<file path="src/rtl/word_unload_shl_reg_pkg.sv">
// Shared definitions for the word-unload shift register.
// Holds default geometry (word width, word count) and the unload FSM
// state enumeration used by the controller.
package word_unload_shl_reg_pkg;

  localparam int WORD_W_DEF = 16;
  localparam int NWORDS_DEF = 16;

  typedef enum logic [1:0] {
    ST_IDLE   = 2'd0,
    ST_UNLOAD = 2'd1,
    ST_DONE   = 2'd2
  } state_e;

endpackage

</file>
<file path="src/rtl/word_unload_shl_reg_ctrl.sv">
// Unload burst controller: FSM plus word counter.
//
//   state     | meaning
//   ----------+----------------------------------------------
//   ST_IDLE   | no burst; bit shifts and start are accepted
//   ST_UNLOAD | dout_valid high, one word leaves per handshake
//   ST_DONE   | one-cycle done pulse after the last word
//
// Ports:
//   clk, rst       clock, synchronous active-high reset
//   start          begins a burst (ignored while busy)
//   clr, set       register clear/load; these abort a running burst
//   dout_ready     consumer ready
//   dout_valid     high exactly in ST_UNLOAD
//   busy           high in ST_UNLOAD and ST_DONE
//   done           high exactly in ST_DONE
//   word_hs        a word is accepted this cycle (register shifts by one word)
module word_unload_ctrl
  import word_unload_shl_reg_pkg::*;
#(
  parameter int NWORDS = NWORDS_DEF
) (
  input  logic clk,
  input  logic rst,
  input  logic start,
  input  logic clr,
  input  logic set,
  input  logic dout_ready,
  output logic dout_valid,
  output logic busy,
  output logic done,
  output logic word_hs
);

  localparam int CNT_W = (NWORDS > 1) ? $clog2(NWORDS) : 1;
  localparam logic [CNT_W-1:0] LAST_CNT = CNT_W'(NWORDS - 1);

  state_e           state_q, state_d;
  logic [CNT_W-1:0] cnt_q, cnt_d;
  logic             abort;

  // clr/set outrank the handshake, so they also cancel it in the same cycle
  assign abort = clr | set;

  always_ff @(posedge clk) begin
    if (rst) begin
      state_q <= ST_IDLE;
      cnt_q   <= '0;
    end else begin
      state_q <= state_d;
      cnt_q   <= cnt_d;
    end
  end

  always_comb begin
    state_d = state_q;
    cnt_d   = cnt_q;
    case (state_q)
      ST_IDLE: begin
        if (start) begin
          state_d = ST_UNLOAD;
          cnt_d   = '0;
        end
      end
      ST_UNLOAD: begin
        if (abort) begin
          state_d = ST_IDLE;
        end else if (dout_ready) begin
          if (cnt_q == LAST_CNT) begin
            state_d = ST_DONE;
            cnt_d   = '0;
          end else begin
            cnt_d = cnt_q + 1'b1;
          end
        end
      end
      ST_DONE: state_d = ST_IDLE;
      default: state_d = ST_IDLE;
    endcase
  end

  always_comb begin
    dout_valid = (state_q == ST_UNLOAD);
    busy       = (state_q != ST_IDLE);
    done       = (state_q == ST_DONE);
    word_hs    = (state_q == ST_UNLOAD) && dout_ready && !abort;
  end

endmodule

</file>
<file path="src/rtl/word_unload_shl_reg.sv">
// Left-shifting register with serial bit load and burst word unload.
// Bits enter at the LSB one per we; a burst then presents the top word
// on dout and shifts one word left per accepted handshake.
//
// Ports:
//   clk, rst        clock, synchronous active-high reset
//   we, bit_in      bit shift (ignored while busy)
//   clr, set        clear to 0 / load value 1 (also abort a burst)
//   start           begin unload burst
//   dout            top word of the register (combinational)
//   dout_valid      word awaiting acceptance
//   dout_ready      consumer accepts dout
//   bit_out         register MSB
//   busy, done      burst in progress / one-cycle completion pulse
module word_unload_shl_reg
  import word_unload_shl_reg_pkg::*;
#(
  parameter int WORD_W = WORD_W_DEF,
  parameter int NWORDS = NWORDS_DEF
) (
  input  logic              clk,
  input  logic              rst,
  input  logic              we,
  input  logic              bit_in,
  input  logic              clr,
  input  logic              set,
  input  logic              start,
  output logic [WORD_W-1:0] dout,
  output logic              dout_valid,
  input  logic              dout_ready,
  output logic              bit_out,
  output logic              busy,
  output logic              done
);

  localparam int REG_W = WORD_W * NWORDS;

  logic [REG_W-1:0] reg_q, reg_d;
  logic             word_hs;

  word_unload_ctrl #(
    .NWORDS(NWORDS)
  ) u_ctrl (
    .clk       (clk),
    .rst       (rst),
    .start     (start),
    .clr       (clr),
    .set       (set),
    .dout_ready(dout_ready),
    .dout_valid(dout_valid),
    .busy      (busy),
    .done      (done),
    .word_hs   (word_hs)
  );

  always_ff @(posedge clk) begin
    if (rst) reg_q <= '0;
    else     reg_q <= reg_d;
  end

  // Priority clr > set > word unload > bit shift; word_hs already excludes clr/set.
  always_comb begin
    reg_d = reg_q;
    if (clr)                reg_d = '0;
    else if (set)           reg_d = REG_W'(1);
    else if (word_hs)       reg_d = reg_q << WORD_W;
    else if (we && !busy)   reg_d = {reg_q[REG_W-2:0], bit_in};
  end

  assign dout    = reg_q[REG_W-1 -: WORD_W];
  assign bit_out = reg_q[REG_W-1];

endmodule

</file>
<file path="config.mk">
export PLATFORM = ihp-sg13g2
export DESIGN_NAME = word_unload_shl_reg
export DESIGN_NICKNAME = d
export VERILOG_FILES = /design/src/rtl/word_unload_shl_reg_pkg.sv /design/src/rtl/word_unload_shl_reg_ctrl.sv /design/src/rtl/word_unload_shl_reg.sv
export SDC_FILE = /design/constraint.sdc
export NUM_CORES = 1
export LEC_CHECK = 0
export BUFFER_PORTS_ARGS = -buffer_cell sg13g2_buf_4
export CAP_MARGIN = 20
export CORE_ASPECT_RATIO = 0.6
export CORE_UTILIZATION = 26
export CTS_BUF_LIST = sg13g2_buf_16
export DETAILED_ROUTE_END_ITERATION = 10
export GPL_TIMING_DRIVEN = 0
export HOLD_SLACK_MARGIN = 0.02
export PLACE_DENSITY = 0.51
export SYNTH_ARGS = -nofsm -noshare
export SYNTH_HDL_FRONTEND = slang
export SYNTH_SLANG_ARGS = --single-unit
</file>
<file path="constraint.sdc">
create_clock -name clk -period 1 [get_ports clk]
set_input_delay 0.25 -clock clk [delete_from_list [all_inputs] [get_ports clk]]
set_output_delay 0.25 -clock clk [all_outputs]
set_load 0.01 [all_outputs]
</file>
---- Word level (Yosys, flattened, before mapping) ----
Index checks and enable logic that the tools add are counted.
Widths: inputs -> output; s select.
word-level totals
  register bits after elaboration ......... 262
  word-level logic and storage cells ...... 43
  input bits .............................. 8
operators by class
  bitwise gates (word level) .............. 1
  $add $sub $neg .......................... 1
  mux-type cells .......................... 13
  eq/ne operators ......................... 8
  reduce and logical (&&, ||, !) cells .... 15
operator list
  operator             number
  $mux 256             2
  $mux 4               4
  $mux 2               4
  $pmux 4 s2           1
  $ne 3x1->1 const B   2
  $reduce_bool 2->1    3
  $add 4x1->4 const B  1
  $eq 4x4->1 const B   1
  $ne 2x2->1 const B   2
  $pmux 2 s2           1
  $reduce_and 4->1     1
  $reduce_or 4->1      1
  $logic_and 1x1->1    3
  $reduce_and 3->1     1
  $reduce_bool 3->1    1
  $reduce_or 3->1      1
  $eq 2x1->1 const B   1
  $eq 2x2->1 const B   1
  $logic_not 1->1      2
  $logic_not 2->1      1
  $ne 2x1->1 const B   1
  $reduce_or 2->1      1
  $mux 1               1
  $or 1x1->1           1

---- Logic depth before layout (Yosys ltp) ----
Gate-level depths: netlist of run 1.
  depth in word-level cells ............... 6
  gate-level depth with buffers ........... 8
  mapped depth without buffers ............ 4

---- Hierarchy ----
A second synthesis of run 1 with hierarchy kept.
second synthesis, totals
  cell total of the unflattened synthesis .. 1444
  area, all modules ....................... 25470.5 µm²
by module, submodules not included
  module               area an instance (µm²)  cells each  sequential area each (µm²)  times used
  word_unload_shl_reg  24844.6                 1402        12541.1                     1
  word_unload_ctrl     625.9                   42          293.9                       1

---- Worst setup path before layout of run 1 ----
OpenSTA, ideal clock, no wires.
  kind .................................... register to register
  from .................................... reg u_ctrl.state_q[1]
  to ...................................... reg reg_q[123]
  arrival time ............................ 0.879 ns
  data required time ...................... 0.874 ns
  setup slack ............................. -0.005 ns
  path buffers ............................ 4
  setup time .............................. 0.126 ns
  stages on the path, launching flop included .. 9
  path through ............................ dfrbpq_1 buf_8 nand3b_1 or2_1 buf_8 buf_16 buf_8 nand3_1 a21oi_1
on the way
  longest elaborated chain between the ends .. 4
  elaborated cells between the ends (all ways) .. 8
  classes of those cells .................. eq/ne (1); mux (1); reduce/logical (6)
RTL lines
  element                                               line                                                            source
  from (decl)                                           word_unload_shl_reg_ctrl.sv:38                                  state_e state_q, state_d;
  from (signal assigned)                                word_unload_shl_reg_ctrl.sv:50                                  state_q <= state_d;
  $eq 2x1->1 or $reduce_bool 2->1 (tied branches)       word_unload_shl_reg_ctrl.sv:86, word_unload_shl_reg_ctrl.sv:84
  $logic_and 1x1->1 or $logic_not 1->1 (tied branches)  word_unload_shl_reg_ctrl.sv:86, word_unload_shl_reg.sv:67
  $logic_and 1x1->1, on equally long branches           word_unload_shl_reg_ctrl.sv:86, word_unload_shl_reg.sv:67
  $mux 256 or $reduce_bool 2->1 (tied branches)         n/a
  to (signal assigned)                                  word_unload_shl_reg.sv:58                                       else reg_q <= reg_d;
  to (decl)                                             word_unload_shl_reg.sv:38                                       logic [REG_W-1:0] reg_q, reg_d;
Parallel ways exist; a longest one is shown, timed or not.
A chain may end at the register's enable or synchronous reset.

---- Worst setup path in the final report of run 1 ----
  from .................................... reg u_ctrl.state_q[0]
  to ...................................... reg reg_q[151]
Same word-level chain as after synthesis.

==> impl_metrics.prom, run 1 <==
# TYPE chip_impl_metric gauge
chip_impl_info{name="outcome",value="complete, but fails checks"} 1
chip_impl_info{name="violations",value="setup timing"} 1
chip_impl_metric{name="cts-htree-levels",unit=""} 3
chip_impl_info{name="timing.hold.worst.class",value="in2reg"} 1
chip_impl_metric{name="final.min_clock_period",unit="ns"} 1.21
chip_impl_metric{name="final-hold-violation-count",unit=""} 0
chip_impl_metric{name="crit_path_max_fanout",unit=""} 8
chip_impl_metric{name="post-synth-top-area-fraction",unit=""} 0.555
chip_impl_metric{name="cts_made_buffers",unit=""} 42
chip_impl_metric{name="remaining_drc_errors",unit=""} 0
chip_impl_metric{name="drt_first_iter_violations",unit=""} 417
chip_impl_metric{name="floorplan.io_pins",unit=""} 28
chip_impl_info{name="setup_crit_path_kind",value="reg2reg"} 1
chip_impl_metric{name="antenna_cells",unit=""} 0
chip_impl_metric{name="dp.cells",unit=""} 1656
chip_impl_metric{name="groute.usage.overall",unit=""} 0.0637
chip_impl_metric{name="floorplan.die.width",unit="um"} 420
chip_impl_metric{name="overflow",unit=""} 0
chip_impl_metric{name="insertion_delay",unit="ns"} 0.27
chip_impl_metric{name="postLayoutCoreUtil",unit=""} 0.377
chip_impl_metric{name="routabilityCongestion",unit=""} 0.437
chip_impl_metric{name="area_growth_syn_to_layout",unit="%"} 42.1
chip_impl_metric{name="timing_max_transition_violations_final",unit=""} 0
chip_impl_metric{name="synth.avg_cell_area",unit="um^2"} 18.8
chip_impl_metric{name="detailedPlacementHpwl",unit="mm"} 41.6
chip_impl_metric{name="slew_headroom",unit=""} 0.909
chip_impl_info{name="rsz0062_at_grt",value="yes"} 1
chip_impl_metric{name="post-place-ws",unit="ns"} -0.880
chip_impl_metric{name="ctsLongestPathBuffers",unit=""} 3
chip_impl_metric{name="power_density_cells",unit="mW/mm^2"} 803
chip_impl_metric{name="synthesized_flop_and_latch_total",unit=""} 262
chip_impl_metric{name="synth_warn",unit=""} 1
chip_impl_metric{name="per_cell_via_count_in_the_routed_design",unit=""} 6.21
chip_impl_info{name="ys_dominant_reg_cell",value="dfrbpq_1"} 1
chip_impl_metric{name="fin_worst_skew",unit="ns"} 0.00729
chip_impl_metric{name="setup_violations",unit=""} 258
chip_impl_metric{name="setup_slack_of_the_critical_path_after_layout",unit="ns"} -0.211
chip_impl_metric{name="first_global_vias",unit=""} 11907
chip_impl_metric{name="finalHoldWorstSlack",unit="ns"} 0.129
chip_impl_metric{name="tapcell.inserted",unit=""} 0
chip_impl_metric{name="wl_per_cell",unit="um"} 31.6
chip_impl_info{name="clock_tree_from_tritoncts",value="done"} 1
chip_impl_metric{name="vias",unit=""} 10841
chip_impl_metric{name="die_area",unit="mm^2"} 0.112
chip_impl_metric{name="maxcap_violations",unit=""} 0
chip_impl_metric{name="power.ir.vdd_worst",unit="V"} 0.0154
chip_impl_info{name="post-synth-top-area-cell",value="dfrbpq_1"} 1
chip_impl_metric{name="initial_core_utilization",unit=""} 0.265
chip_impl_metric{name="dr.pass1.iters",unit=""} 4
chip_impl_metric{name="grt_max_degree",unit=""} 9
chip_impl_metric{name="worst_slew_pin_slew",unit="ns"} 0.229
chip_impl_metric{name="fanout_violations",unit=""} 0
chip_impl_metric{name="share_of_final_layout_standard_cells_stronger_than_drive_strength_1",unit=""} 0.210
chip_impl_metric{name="drt.antenna.violating_nets",unit=""} 0
chip_impl_metric{name="synth.lib_cells_used.distinct",unit=""} 26
chip_impl_metric{name="fmaxAchievable",unit="GHz"} 0.826
chip_impl_info{name="ys_top_cells_by_count",value="a21oi_1 (262), dfrbpq_1 (262), nand3_1 (242)"} 1
chip_impl_metric{name="synth_area",unit="mm^2"} 0.0231
chip_impl_metric{name="placedInstanceArea",unit="mm^2"} 0.0264
chip_impl_metric{name="port_buffers",unit=""} 27
chip_impl_metric{name="core_area",unit="mm^2"} 0.0872
chip_impl_metric{name="path_clk_slew",unit="ns"} 0.03
chip_impl_metric{name="clock_sink_count",unit=""} 262
chip_impl_metric{name="die_y",unit="um"} 266
chip_impl_metric{name="worstPathArrival",unit="ns"} 1.36
chip_impl_info{name="synth_top_cells_by_area",value="dfrbpq_1 (56%), a22oi_1 (11%), a21oi_1 (10%)"} 1
chip_impl_info{name="critical_path.endpoint_type",value="flop"} 1
chip_impl_metric{name="finish.cell_count_without_fillers",unit=""} 1747
chip_impl_info{name="clock_tree.root_cell",value="buf_16"} 1
chip_impl_metric{name="grt_pass1_wl",unit="mm"} 83.2
chip_impl_metric{name="timing.final.crit_share",unit=""} 1.21
chip_impl_metric{name="final_cell_area",unit="mm^2"} 0.0329
chip_impl_metric{name="antenna_found_initial",unit=""} 0
chip_impl_metric{name="core.rowCount",unit=""} 60
chip_impl_metric{name="p_leak",unit="nW"} 3700
chip_impl_metric{name="cp.required",unit="ns"} 1.15
chip_impl_info{name="timing.critical_path.from_type",value="flop"} 1
chip_impl_metric{name="post_synth_inst_count",unit=""} 1233
chip_impl_metric{name="seq_area_frac_synth",unit=""} 0.555
chip_impl_metric{name="layout_net_count",unit=""} 1749
chip_impl_metric{name="total_wire_length",unit="mm"} 55.1
## state kept, by name (all words and copies together), names as in the netlist
name,flops
reg_q,256
u_ctrl.state_q,2
u_ctrl.cnt_q,4
## worst max-delay path, stage by stage (launching register included)
cell	delay [ns]
dfrbpq_2	0.21
nand3b_1	0.16
or2_1	0.16
buf_8	0.10
buf_16	0.08
buf_16	0.09
buf_16	0.08
buf_16	0.07
nand3_1	0.06
a21oi_1	0.07
## through the flow
step,power (W),TNS [ns]
6_report,0.0264,-42.32
3_3_place_gp,0.0152,-81.33
2_1_floorplan,0.0150,-0.637
4_1_cts,0.0263,-41.53
5_1_grt,0.0269,-57.68
3_5_place_dp,0.0153,-179.48
## power breakdown
part	switching [W]	internal [W]	total (W)
combinational	0.000786	0.000810	0.00160
sequential	0.00000493	0.0142	0.0142
clock	0.00346	0.00713	0.0106
## worst paths after layout
path / to / from / cells past startpoint / slack (ns)
setup / recovery: reg_q[151]$_SDFFE_PP0P_ / u_ctrl.state_q[0]$_SDFFE_PP0P_ / 9 / -0.21
hold / removal: u_ctrl.cnt_q[0]$_SDFFE_PP0P_ / rst / 2 / 0.13
setup reg to reg: reg_q[151]$_SDFFE_PP0P_ / u_ctrl.state_q[0]$_SDFFE_PP0P_ / 9 / -0.21
hold reg to reg: reg_q[9]$_SDFFE_PP0P_ / reg_q[8]$_SDFFE_PP0P_ / 2 / 0.31
## area by class of cell
class                           count  area (um^2)
Multi-Input combinational cell    809         7850
Buffer                            154         3400
Clock inverter                      1         7.26
Fill cell                        5271        54300
Clock buffer                       49         2220
Inverter                            2         12.7
Timing Repair Buffer              208         4600
Sequential cell                   262        12900
Tie cell                          262         1900
## logic make-up (layout without fill, tap and decap cells)
kind of cell | Yosys count | count (layout) | share of synthesized area
AO/OA/AOI/OAI | 504 | 504 | 0.216
buffers and inverters | 161 | 414 | 0.110
AND/OR/NAND/NOR | 303 | 303 | 0.117
flip-flops | 262 | 262 | 0.555
multiplexers | 2 | 2 | 0.00157
other | 1 | 262 | 0.000314
## per-layer routing
metal | wire length, um | up-vias | GRT usage
Metal5 | 156 | - | 0.000636
Metal4 | 315 | 2 | 0
Metal2 | 23100 | 5109 | 0.116
Metal3 | 31600 | 88 | 0.134
Metal1 | - | 5642 | -
## cells in the final DEF (no fill, tap or decap)
cell type | synthesis | layout
tiehi | 1 | 262
a21oi_1 | 262 | 253
dfrbpq_1 | 262 | 253
nand3_1 | 242 | 242
a22oi_1 | 240 | 240
buf_16 | 4 | 134
buf_8 | 59 | 99
buf_1 | 44 | 82
buf_4 | 29 | 64
buf_2 | 23 | 32
nand2_1 | 33 | 21
nand2_2 | 0 | 12
a21oi_2 | 0 | 9
dfrbpq_2 | 0 | 9
and2_1 | 5 | 5
nor2_1 | 5 | 4
nor2_2 | 2 | 3
or2_1 | 3 | 3
inv_2 | 0 | 2
nor2b_2 | 0 | 2
nand3b_1 | 2 | 2
nand2b_1 | 3 | 2
nor2b_1 | 4 | 2
mux2_1 | 2 | 2
nand2b_2 | 0 | 1
a21o_1 | 1 | 1
nand4_1 | 1 | 1
nor3_1 | 1 | 1
o21ai_1 | 1 | 1
or3_1 | 1 | 1
nor4_1 | 1 | 1
inv_1 | 2 | 1
## what timing repair did
item	CTS	global route
endpoints found under the setup margin	262	268
setup buffers	34	16
resized for setup	350	121
pin swaps	168	167
hold buffers	0	0
Note: power is estimated with default switching activity, not from simulation.
==> run 2: changes to the inputs <==
--- a/config.mk
+++ b/config.mk
@@ -7,7 +7,6 @@
 export LEC_CHECK = 0
 export BUFFER_PORTS_ARGS = -buffer_cell sg13g2_buf_4
 export CAP_MARGIN = 20
-export CORE_ASPECT_RATIO = 0.6
 export CORE_UTILIZATION = 26
 export CTS_BUF_LIST = sg13g2_buf_16
 export DETAILED_ROUTE_END_ITERATION = 10
==> run 2 against run 1 <==
The flow still finishes with violations (setup timing). Cell count rose by 0.86%. Sequential cell count did not move. Global-route usage shrank 0.46 points. Worst hold slack gained 0.0037 ns. First-iteration DRC count is 24% higher. Maximum frequency shrank 4.1%. Total power rose by 0.81%. Critical endpoint is now reg_q[143]$_SDFFE_PP0P_. Highest routed layer is now Metal4.
==> impl_metrics.prom, run 2 (same netlist as run 1, synthesis figures left out) <==
# TYPE chip_impl_metric gauge
chip_impl_metric{name="routabilityCongestion",unit=""} 0.441
chip_impl_metric{name="antenna_found_initial",unit=""} 0
chip_impl_metric{name="core_area",unit="mm^2"} 0.0877
chip_impl_metric{name="setup_violations",unit=""} 260
chip_impl_metric{name="overflow",unit=""} 0
chip_impl_metric{name="final-hold-violation-count",unit=""} 0
chip_impl_info{name="rsz0062_at_grt",value="yes"} 1
chip_impl_metric{name="power.ir.vdd_worst",unit="V"} 0.0200
chip_impl_metric{name="share_of_final_layout_standard_cells_stronger_than_drive_strength_1",unit=""} 0.216
chip_impl_metric{name="drt_first_iter_violations",unit=""} 519
chip_impl_info{name="critical_path.endpoint_type",value="flop"} 1
chip_impl_metric{name="remaining_drc_errors",unit=""} 0
chip_impl_metric{name="first_global_vias",unit=""} 11201
chip_impl_metric{name="largest_reg_flops",unit=""} 256
chip_impl_metric{name="cts-htree-levels",unit=""} 3
chip_impl_info{name="violations",value="setup timing"} 1
chip_impl_metric{name="setup_slack_of_the_critical_path_after_layout",unit="ns"} -0.263
chip_impl_info{name="layout.cells.most_common_list",value="tiehi (262), dfrbpq_1 (258), a21oi_1 (247)"} 1
chip_impl_metric{name="timing_max_transition_violations_final",unit=""} 0
chip_impl_metric{name="crit_path_max_fanout",unit=""} 8
chip_impl_metric{name="floorplan.die.width",unit="um"} 333
chip_impl_metric{name="area_growth_syn_to_layout",unit="%"} 47.2
chip_impl_metric{name="initial_core_utilization",unit=""} 0.264
chip_impl_info{name="clock_tree_from_tritoncts",value="done"} 1
chip_impl_metric{name="wl_per_cell",unit="um"} 29.5
chip_impl_metric{name="floorplan.io_pins",unit=""} 28
chip_impl_info{name="timing.hold.worst.class",value="in2reg"} 1
chip_impl_metric{name="grt_max_degree",unit=""} 9
chip_impl_metric{name="slew_headroom",unit=""} 0.907
chip_impl_metric{name="postLayoutCoreUtil",unit=""} 0.388
chip_impl_metric{name="timing.final.crit_share",unit=""} 1.26
chip_impl_metric{name="dr.pass1.iters",unit=""} 5
chip_impl_info{name="critical_path.most_common_cell",value="buf_16"} 1
chip_impl_metric{name="port_buffers",unit=""} 27
chip_impl_info{name="outcome",value="complete, but fails checks"} 1
chip_impl_metric{name="post-place-ws",unit="ns"} -0.847
chip_impl_metric{name="filler_cell_count",unit=""} 5216
chip_impl_info{name="clock_tree.root_cell",value="buf_16"} 1
chip_impl_metric{name="p_leak",unit="nW"} 3690
chip_impl_info{name="cells_along_the_critical_path",value="nand3b_1 > buf_1 > nor2_2 > buf_8 > buf_16 > buf_16 > buf_16 > buf_16 > a22oi_1 > a21oi_1"} 1
chip_impl_info{name="mostFrequentLayoutCell",value="tiehi"} 1
chip_impl_metric{name="seq_area",unit="mm^2"} 0.0128
chip_impl_metric{name="fanout_violations",unit=""} 0
chip_impl_metric{name="path_clk_slew",unit="ns"} 0.03
chip_impl_metric{name="layout_net_count",unit=""} 1764
chip_impl_info{name="setup_crit_path_kind",value="reg2reg"} 1
chip_impl_metric{name="vias",unit=""} 10930
chip_impl_metric{name="drt.antenna.violating_nets",unit=""} 0
chip_impl_metric{name="total_wire_length",unit="mm"} 51.9
chip_impl_metric{name="final.min_clock_period",unit="ns"} 1.26
chip_impl_metric{name="worstPathArrival",unit="ns"} 1.40
chip_impl_info{name="layout_top_registers",value="reg_q x256, u_ctrl.cnt_q x4, u_ctrl.state_q x2"} 1
chip_impl_metric{name="worst_slew_pin_slew",unit="ns"} 0.234
chip_impl_metric{name="die_area",unit="mm^2"} 0.111
chip_impl_info{name="largest_reg_by_ff_count",value="reg_q"} 1
chip_impl_metric{name="multi_input_area",unit="mm^2"} 0.00791
chip_impl_metric{name="core.rowCount",unit=""} 78
chip_impl_metric{name="die_y",unit="um"} 333
chip_impl_info{name="critical_path.slowest_cell",value="dfrbpq_2"} 1
chip_impl_metric{name="largest_stage_delay_on_the_critical_path",unit="ns"} 0.21
chip_impl_metric{name="cts_hold_repair.buffers",unit=""} 0
chip_impl_metric{name="detailedPlacementHpwl",unit="mm"} 38.6
chip_impl_metric{name="cp.required",unit="ns"} 1.14
chip_impl_metric{name="power_density_cells",unit="mW/mm^2"} 782
chip_impl_metric{name="grt_pass1_wl",unit="mm"} 79.1
chip_impl_metric{name="antenna_cells",unit=""} 0
chip_impl_metric{name="maxcap_violations",unit=""} 0
chip_impl_metric{name="cts_made_buffers",unit=""} 42
chip_impl_metric{name="clock_sink_count",unit=""} 262
chip_impl_metric{name="insertion_delay",unit="ns"} 0.27
chip_impl_metric{name="tapcell.inserted",unit=""} 0
chip_impl_info{name="timing.critical_path.from_type",value="flop"} 1
chip_impl_metric{name="ctsLongestPathBuffers",unit=""} 3
chip_impl_metric{name="per_cell_via_count_in_the_routed_design",unit=""} 6.20
chip_impl_metric{name="groute.usage.overall",unit=""} 0.0591
chip_impl_metric{name="fmaxAchievable",unit="GHz"} 0.792
chip_impl_metric{name="fin_worst_skew",unit="ns"} 0.00962
-- run 2: where the power goes --
group / switching, W / internal [W]
Clock: 0.00339 / 0.00713
Sequential: 0.00000491 / 0.0142
Combinational: 0.000809 / 0.00107
-- run 2: critical path: cells and delay by family, from the launching register on --
| kind | cells | cell delay (ns) |
|---|---|---|
| buf+inv | 6 | 0.52 |
| simple gates | 2 | 0.22 |
| compound gates | 2 | 0.17 |
| flops | 1 | 0.21 |
-- run 2: final cells by class --
type,instances,share of cell area
Buffer,154,0.112
Clock buffer,49,0.0653
Clock inverter,1,0.000213
Inverter,2,0.000373
Multi-Input combinational cell,809,0.232
Sequential cell,262,0.377
Tie cell,262,0.0559
Timing Repair Buffer,223,0.156
-- run 2: final timing paths --
path | start | to | cells past startpoint | slack (ns)
worst max-delay path | u_ctrl.state_q[1]$_SDFFE_PP0P_ | reg_q[143]$_SDFFE_PP0P_ | 10 | -0.26
worst min-delay path | rst | u_ctrl.cnt_q[0]$_SDFFE_PP0P_ | 2 | 0.13
worst max register to register | u_ctrl.state_q[1]$_SDFFE_PP0P_ | reg_q[143]$_SDFFE_PP0P_ | 10 | -0.26
worst min register to register | u_ctrl.state_q[1]$_SDFFE_PP0P_ | u_ctrl.state_q[1]$_SDFFE_PP0P_ | 1 | 0.31
-- run 2: metal layers --
layer	share of wire	vias to the layer above	track usage	wire, um
Metal5	0	-	0	0
Metal4	0.017	0	0.000420	857
Metal3	0.43	171	0.0918	22200
Metal2	0.56	5078	0.150	28800
Metal1	-	5681	-	-
-- run 2: per-stage QoR --
| stage | instance area, um^2 | hold slack, ns | setup TNS [ns] | power [W] | instances |
|---|---|---|---|---|---|
| global route | 34000 | 0.0850 | -78.18 | 0.0272 | 1762 |
| CTS | 31900 | 0.0865 | -63.65 | 0.0265 | 1735 |
| global placement | 25400 | 0.304 | -78.21 | 0.0152 | 1521 |
| finish | 34000 | 0.132 | -54.47 | 0.0266 | 1762 |
| detailed placement | 26400 | 0.308 | -177.35 | 0.0153 | 1656 |
| floorplan | 25000 | 0.281 | -0.637 | 0.0150 | 1494 |
-- run 2: repair_timing --
item	CTS	global route
pin swaps	81	279
setup endpoints to repair	261	265
cloned	0	0
resized for setup	396	156
setup buffers	35	37
endpoints found under the hold margin	0	0
==> run 3: changes to the inputs <==
--- a/config.mk
+++ b/config.mk
@@ -13,6 +13,7 @@
 export GPL_TIMING_DRIVEN = 0
 export HOLD_SLACK_MARGIN = 0.02
 export PLACE_DENSITY = 0.51
+export RECOVER_POWER = 100
 export SYNTH_ARGS = -nofsm -noshare
 export SYNTH_HDL_FRONTEND = slang
 export SYNTH_SLANG_ARGS = --single-unit
==> run 3 against run 2 <==
The flow still finishes with violations (setup timing). Critical endpoint unchanged. Clock power hardly changed. Sequential cell count stayed put. Clock-buffer cell count stayed put. Largest power group unchanged. Highest routed layer unchanged. Cell count stayed put. Register-to-register slack hardly changed.
==> impl_metrics.prom, run 3 (same netlist as run 1, synthesis figures left out) <==
# TYPE chip_impl_metric gauge
chip_impl_info{name="outcome",value="complete, but fails checks"} 1
chip_impl_info{name="violations",value="setup timing"} 1
chip_impl_info{name="critical_path.endpoint_type",value="flop"} 1
chip_impl_info{name="setup_crit_path_kind",value="reg2reg"} 1
chip_impl_metric{name="floorplan.die.width",unit="um"} 333
chip_impl_metric{name="wl_per_cell",unit="um"} 29.4
chip_impl_metric{name="slew_headroom",unit=""} 0.907
chip_impl_info{name="layout_top_registers",value="reg_q x256, u_ctrl.cnt_q x4, u_ctrl.state_q x2"} 1
chip_impl_metric{name="power.ir.vdd_worst",unit="V"} 0.0200
chip_impl_metric{name="ctsLongestPathBuffers",unit=""} 3
chip_impl_metric{name="per_cell_via_count_in_the_routed_design",unit=""} 6.21
chip_impl_info{name="timing.hold.worst.class",value="in2reg"} 1
chip_impl_metric{name="path_clk_slew",unit="ns"} 0.03
chip_impl_metric{name="share_of_final_layout_standard_cells_stronger_than_drive_strength_1",unit=""} 0.215
chip_impl_metric{name="cts_hold_repair.buffers",unit=""} 0
chip_impl_metric{name="setup_slack_of_the_critical_path_after_layout",unit="ns"} -0.263
chip_impl_info{name="critical_path.slowest_cell",value="dfrbpq_2"} 1
chip_impl_metric{name="setup_violations",unit=""} 260
chip_impl_metric{name="grt_use_metal3",unit=""} 0.0918
chip_impl_info{name="layout.cells.most_common_list",value="tiehi (262), dfrbpq_1 (259), a21oi_1 (247)"} 1
chip_impl_info{name="largest_reg_by_ff_count",value="reg_q"} 1
chip_impl_info{name="setup.worst_path.start",value="u_ctrl.state_q[1]$_SDFFE_PP0P_"} 1
chip_impl_metric{name="finalHoldWorstSlack",unit="ns"} 0.132
chip_impl_metric{name="insertion_delay",unit="ns"} 0.27
chip_impl_metric{name="final_cell_area",unit="mm^2"} 0.0340
chip_impl_metric{name="wl_metal2",unit="mm"} 28.9
chip_impl_metric{name="cp.required",unit="ns"} 1.14
chip_impl_metric{name="die_y",unit="um"} 333
chip_impl_metric{name="placedInstanceArea",unit="mm^2"} 0.0264
chip_impl_info{name="hold_path.startpoint",value="rst"} 1
chip_impl_metric{name="total_wire_length",unit="mm"} 51.9
chip_impl_info{name="path_delay_family",value="buffers and inverters"} 1
chip_impl_metric{name="worstPathArrival",unit="ns"} 1.40
chip_impl_metric{name="antenna_cells",unit=""} 0
chip_impl_metric{name="worst_slew_pin_slew",unit="ns"} 0.234
chip_impl_metric{name="sum_of_metal3_wire_segment_lengths_after_detailed_routing",unit="mm"} 22.2
chip_impl_info{name="rsz0062_at_grt",value="yes"} 1
chip_impl_metric{name="detailedPlacementHpwl",unit="mm"} 38.6
chip_impl_info{name="globalRoute.busiestLayer",value="Metal2"} 1
chip_impl_metric{name="cts-htree-levels",unit=""} 3
chip_impl_info{name="source_of_the_worst_register_to_register_timing_path",value="u_ctrl.state_q[1]$_SDFFE_PP0P_"} 1
chip_impl_metric{name="area_growth_syn_to_layout",unit="%"} 47.1
chip_impl_metric{name="fanout_violations",unit=""} 0
chip_impl_info{name="clock_tree.root_cell",value="buf_16"} 1
chip_impl_metric{name="first_global_vias",unit=""} 11201
chip_impl_metric{name="groute.usage.overall",unit=""} 0.0591
chip_impl_metric{name="fmaxAchievable",unit="GHz"} 0.792
chip_impl_info{name="critical_path.most_common_cell",value="buf_16"} 1
chip_impl_metric{name="fin_worst_skew",unit="ns"} 0.00962
chip_impl_metric{name="grt_pass1_wl",unit="mm"} 79.1
chip_impl_metric{name="drt_first_iter_violations",unit=""} 519
chip_impl_metric{name="postLayoutCoreUtil",unit=""} 0.388
chip_impl_metric{name="layout_net_count",unit=""} 1764
chip_impl_metric{name="detailed_routed_wire_length_on_metal4",unit="um"} 823
chip_impl_metric{name="crit_path_max_fanout",unit=""} 8
chip_impl_metric{name="final-hold-violation-count",unit=""} 0
chip_impl_metric{name="final.min_clock_period",unit="ns"} 1.26
chip_impl_metric{name="grt_use_metal4",unit=""} 0.000420
chip_impl_metric{name="largest_reg_flops",unit=""} 256
chip_impl_metric{name="routabilityCongestion",unit=""} 0.441
chip_impl_metric{name="grt_max_degree",unit=""} 9
chip_impl_metric{name="post-place-ws",unit="ns"} -0.847
chip_impl_metric{name="tapcell.inserted",unit=""} 0
chip_impl_metric{name="dr.pass1.iters",unit=""} 5
chip_impl_metric{name="core_area",unit="mm^2"} 0.0877
chip_impl_metric{name="die_area",unit="mm^2"} 0.111
chip_impl_info{name="clock_tree_from_tritoncts",value="done"} 1
chip_impl_metric{name="filler_cell_count",unit=""} 5217
chip_impl_metric{name="timing.final.crit_share",unit=""} 1.26
chip_impl_metric{name="total_power_consumption_of_the_routed_design",unit="W"} 0.0266
chip_impl_metric{name="drt.antenna.violating_nets",unit=""} 0
chip_impl_metric{name="timing_max_transition_violations_final",unit=""} 0
chip_impl_metric{name="floorplan.io_pins",unit=""} 28
chip_impl_metric{name="metal2_track_usage_gr",unit=""} 0.150
chip_impl_metric{name="maxcap_violations",unit=""} 0
chip_impl_metric{name="remaining_drc_errors",unit=""} 0
chip_impl_metric{name="largest_stage_delay_on_the_critical_path",unit="ns"} 0.21
chip_impl_metric{name="power_density_cells",unit="mW/mm^2"} 782
chip_impl_info{name="timing.critical_path.from_type",value="flop"} 1
chip_impl_info{name="cells_along_the_critical_path",value="nand3b_1 > buf_1 > nor2_2 > buf_8 > buf_16 > buf_16 > buf_16 > buf_16 > a22oi_1 > a21oi_1"} 1
chip_impl_metric{name="vias",unit=""} 10938
chip_impl_metric{name="p_leak",unit="nW"} 3690
chip_impl_metric{name="initial_core_utilization",unit=""} 0.264
chip_impl_metric{name="multi_input_area",unit="mm^2"} 0.00791
chip_impl_metric{name="seq_area",unit="mm^2"} 0.0128
chip_impl_metric{name="port_buffers",unit=""} 27
chip_impl_metric{name="overflow",unit=""} 0
chip_impl_metric{name="cts_made_buffers",unit=""} 42
chip_impl_metric{name="antenna_found_initial",unit=""} 0
chip_impl_metric{name="core.rowCount",unit=""} 78
chip_impl_metric{name="clock_sink_count",unit=""} 262
chip_impl_info{name="mostFrequentLayoutCell",value="tiehi"} 1
chip_impl_metric{name="path_buf_inv",unit=""} 6
## run 3: area by class of cell
| class | instances | share of cell area |
|---|---|---|
| timing repair buffer | 223 | 0.156 |
| buffer | 154 | 0.112 |
| clock buffer | 49 | 0.0653 |
| multi-input combinational | 809 | 0.232 |
| clock inverter | 1 | 0.000213 |
| inverter | 2 | 0.000373 |
| tie | 262 | 0.0559 |
| sequential | 262 | 0.377 |
## run 3: where the power goes
group / internal [W] / switching (W) / total (W)
Clock: 0.00713 / 0.00339 / 0.0105
Sequential: 0.0142 / 0.00000491 / 0.0142
Combinational: 0.00107 / 0.000809 / 0.00188
Total: 0.0224 / 0.00421 / 0.0266
## run 3: final timing paths
check                                   endpoint  slack (ns)  depth (start not counted)
setup / recovery         reg_q[143]$_SDFFE_PP0P_       -0.26                         10
hold / removal      u_ctrl.cnt_q[0]$_SDFFE_PP0P_        0.13                          2
setup reg to reg         reg_q[143]$_SDFFE_PP0P_       -0.26                         10
hold reg to reg   u_ctrl.state_q[1]$_SDFFE_PP0P_        0.31                          1
## run 3: per-stage QoR
| stage | instances | setup TNS (ns) |
|---|---|---|
| 2_1_floorplan | 1494 | -0.637 |
| 3_3_place_gp | 1521 | -78.21 |
| 3_5_place_dp | 1656 | -177.35 |
| 4_1_cts | 1735 | -63.65 |
| 5_1_grt | 1762 | -78.19 |
| 6_report | 1762 | -54.45 |
## run 3: repair_timing
action,CTS,global route
cloned,0,0
setup buffers,35,37
setup endpoints to repair,261,265
gates resized for setup,396,156
pin swaps,81,279
## run 3: routing by layer
| layer | vias to the layer above | part of all wire |
|---|---|---|
| Metal4 | 0 | 0.016 |
| Metal2 | 5089 | 0.56 |
| Metal1 | 5682 | - |
| Metal3 | 167 | 0.43 |
| Metal5 | - | 0 |
## run 3: worst register-to-register path, stage delays in order (launching register included)
cell and delay (ns):
dfrbpq_2 0.21, nand3b_1 0.15, buf_1 0.10, nor2_2 0.07
buf_8 0.10, buf_16 0.08, buf_16 0.09, buf_16 0.09
buf_16 0.07, a22oi_1 0.09, a21oi_1 0.09
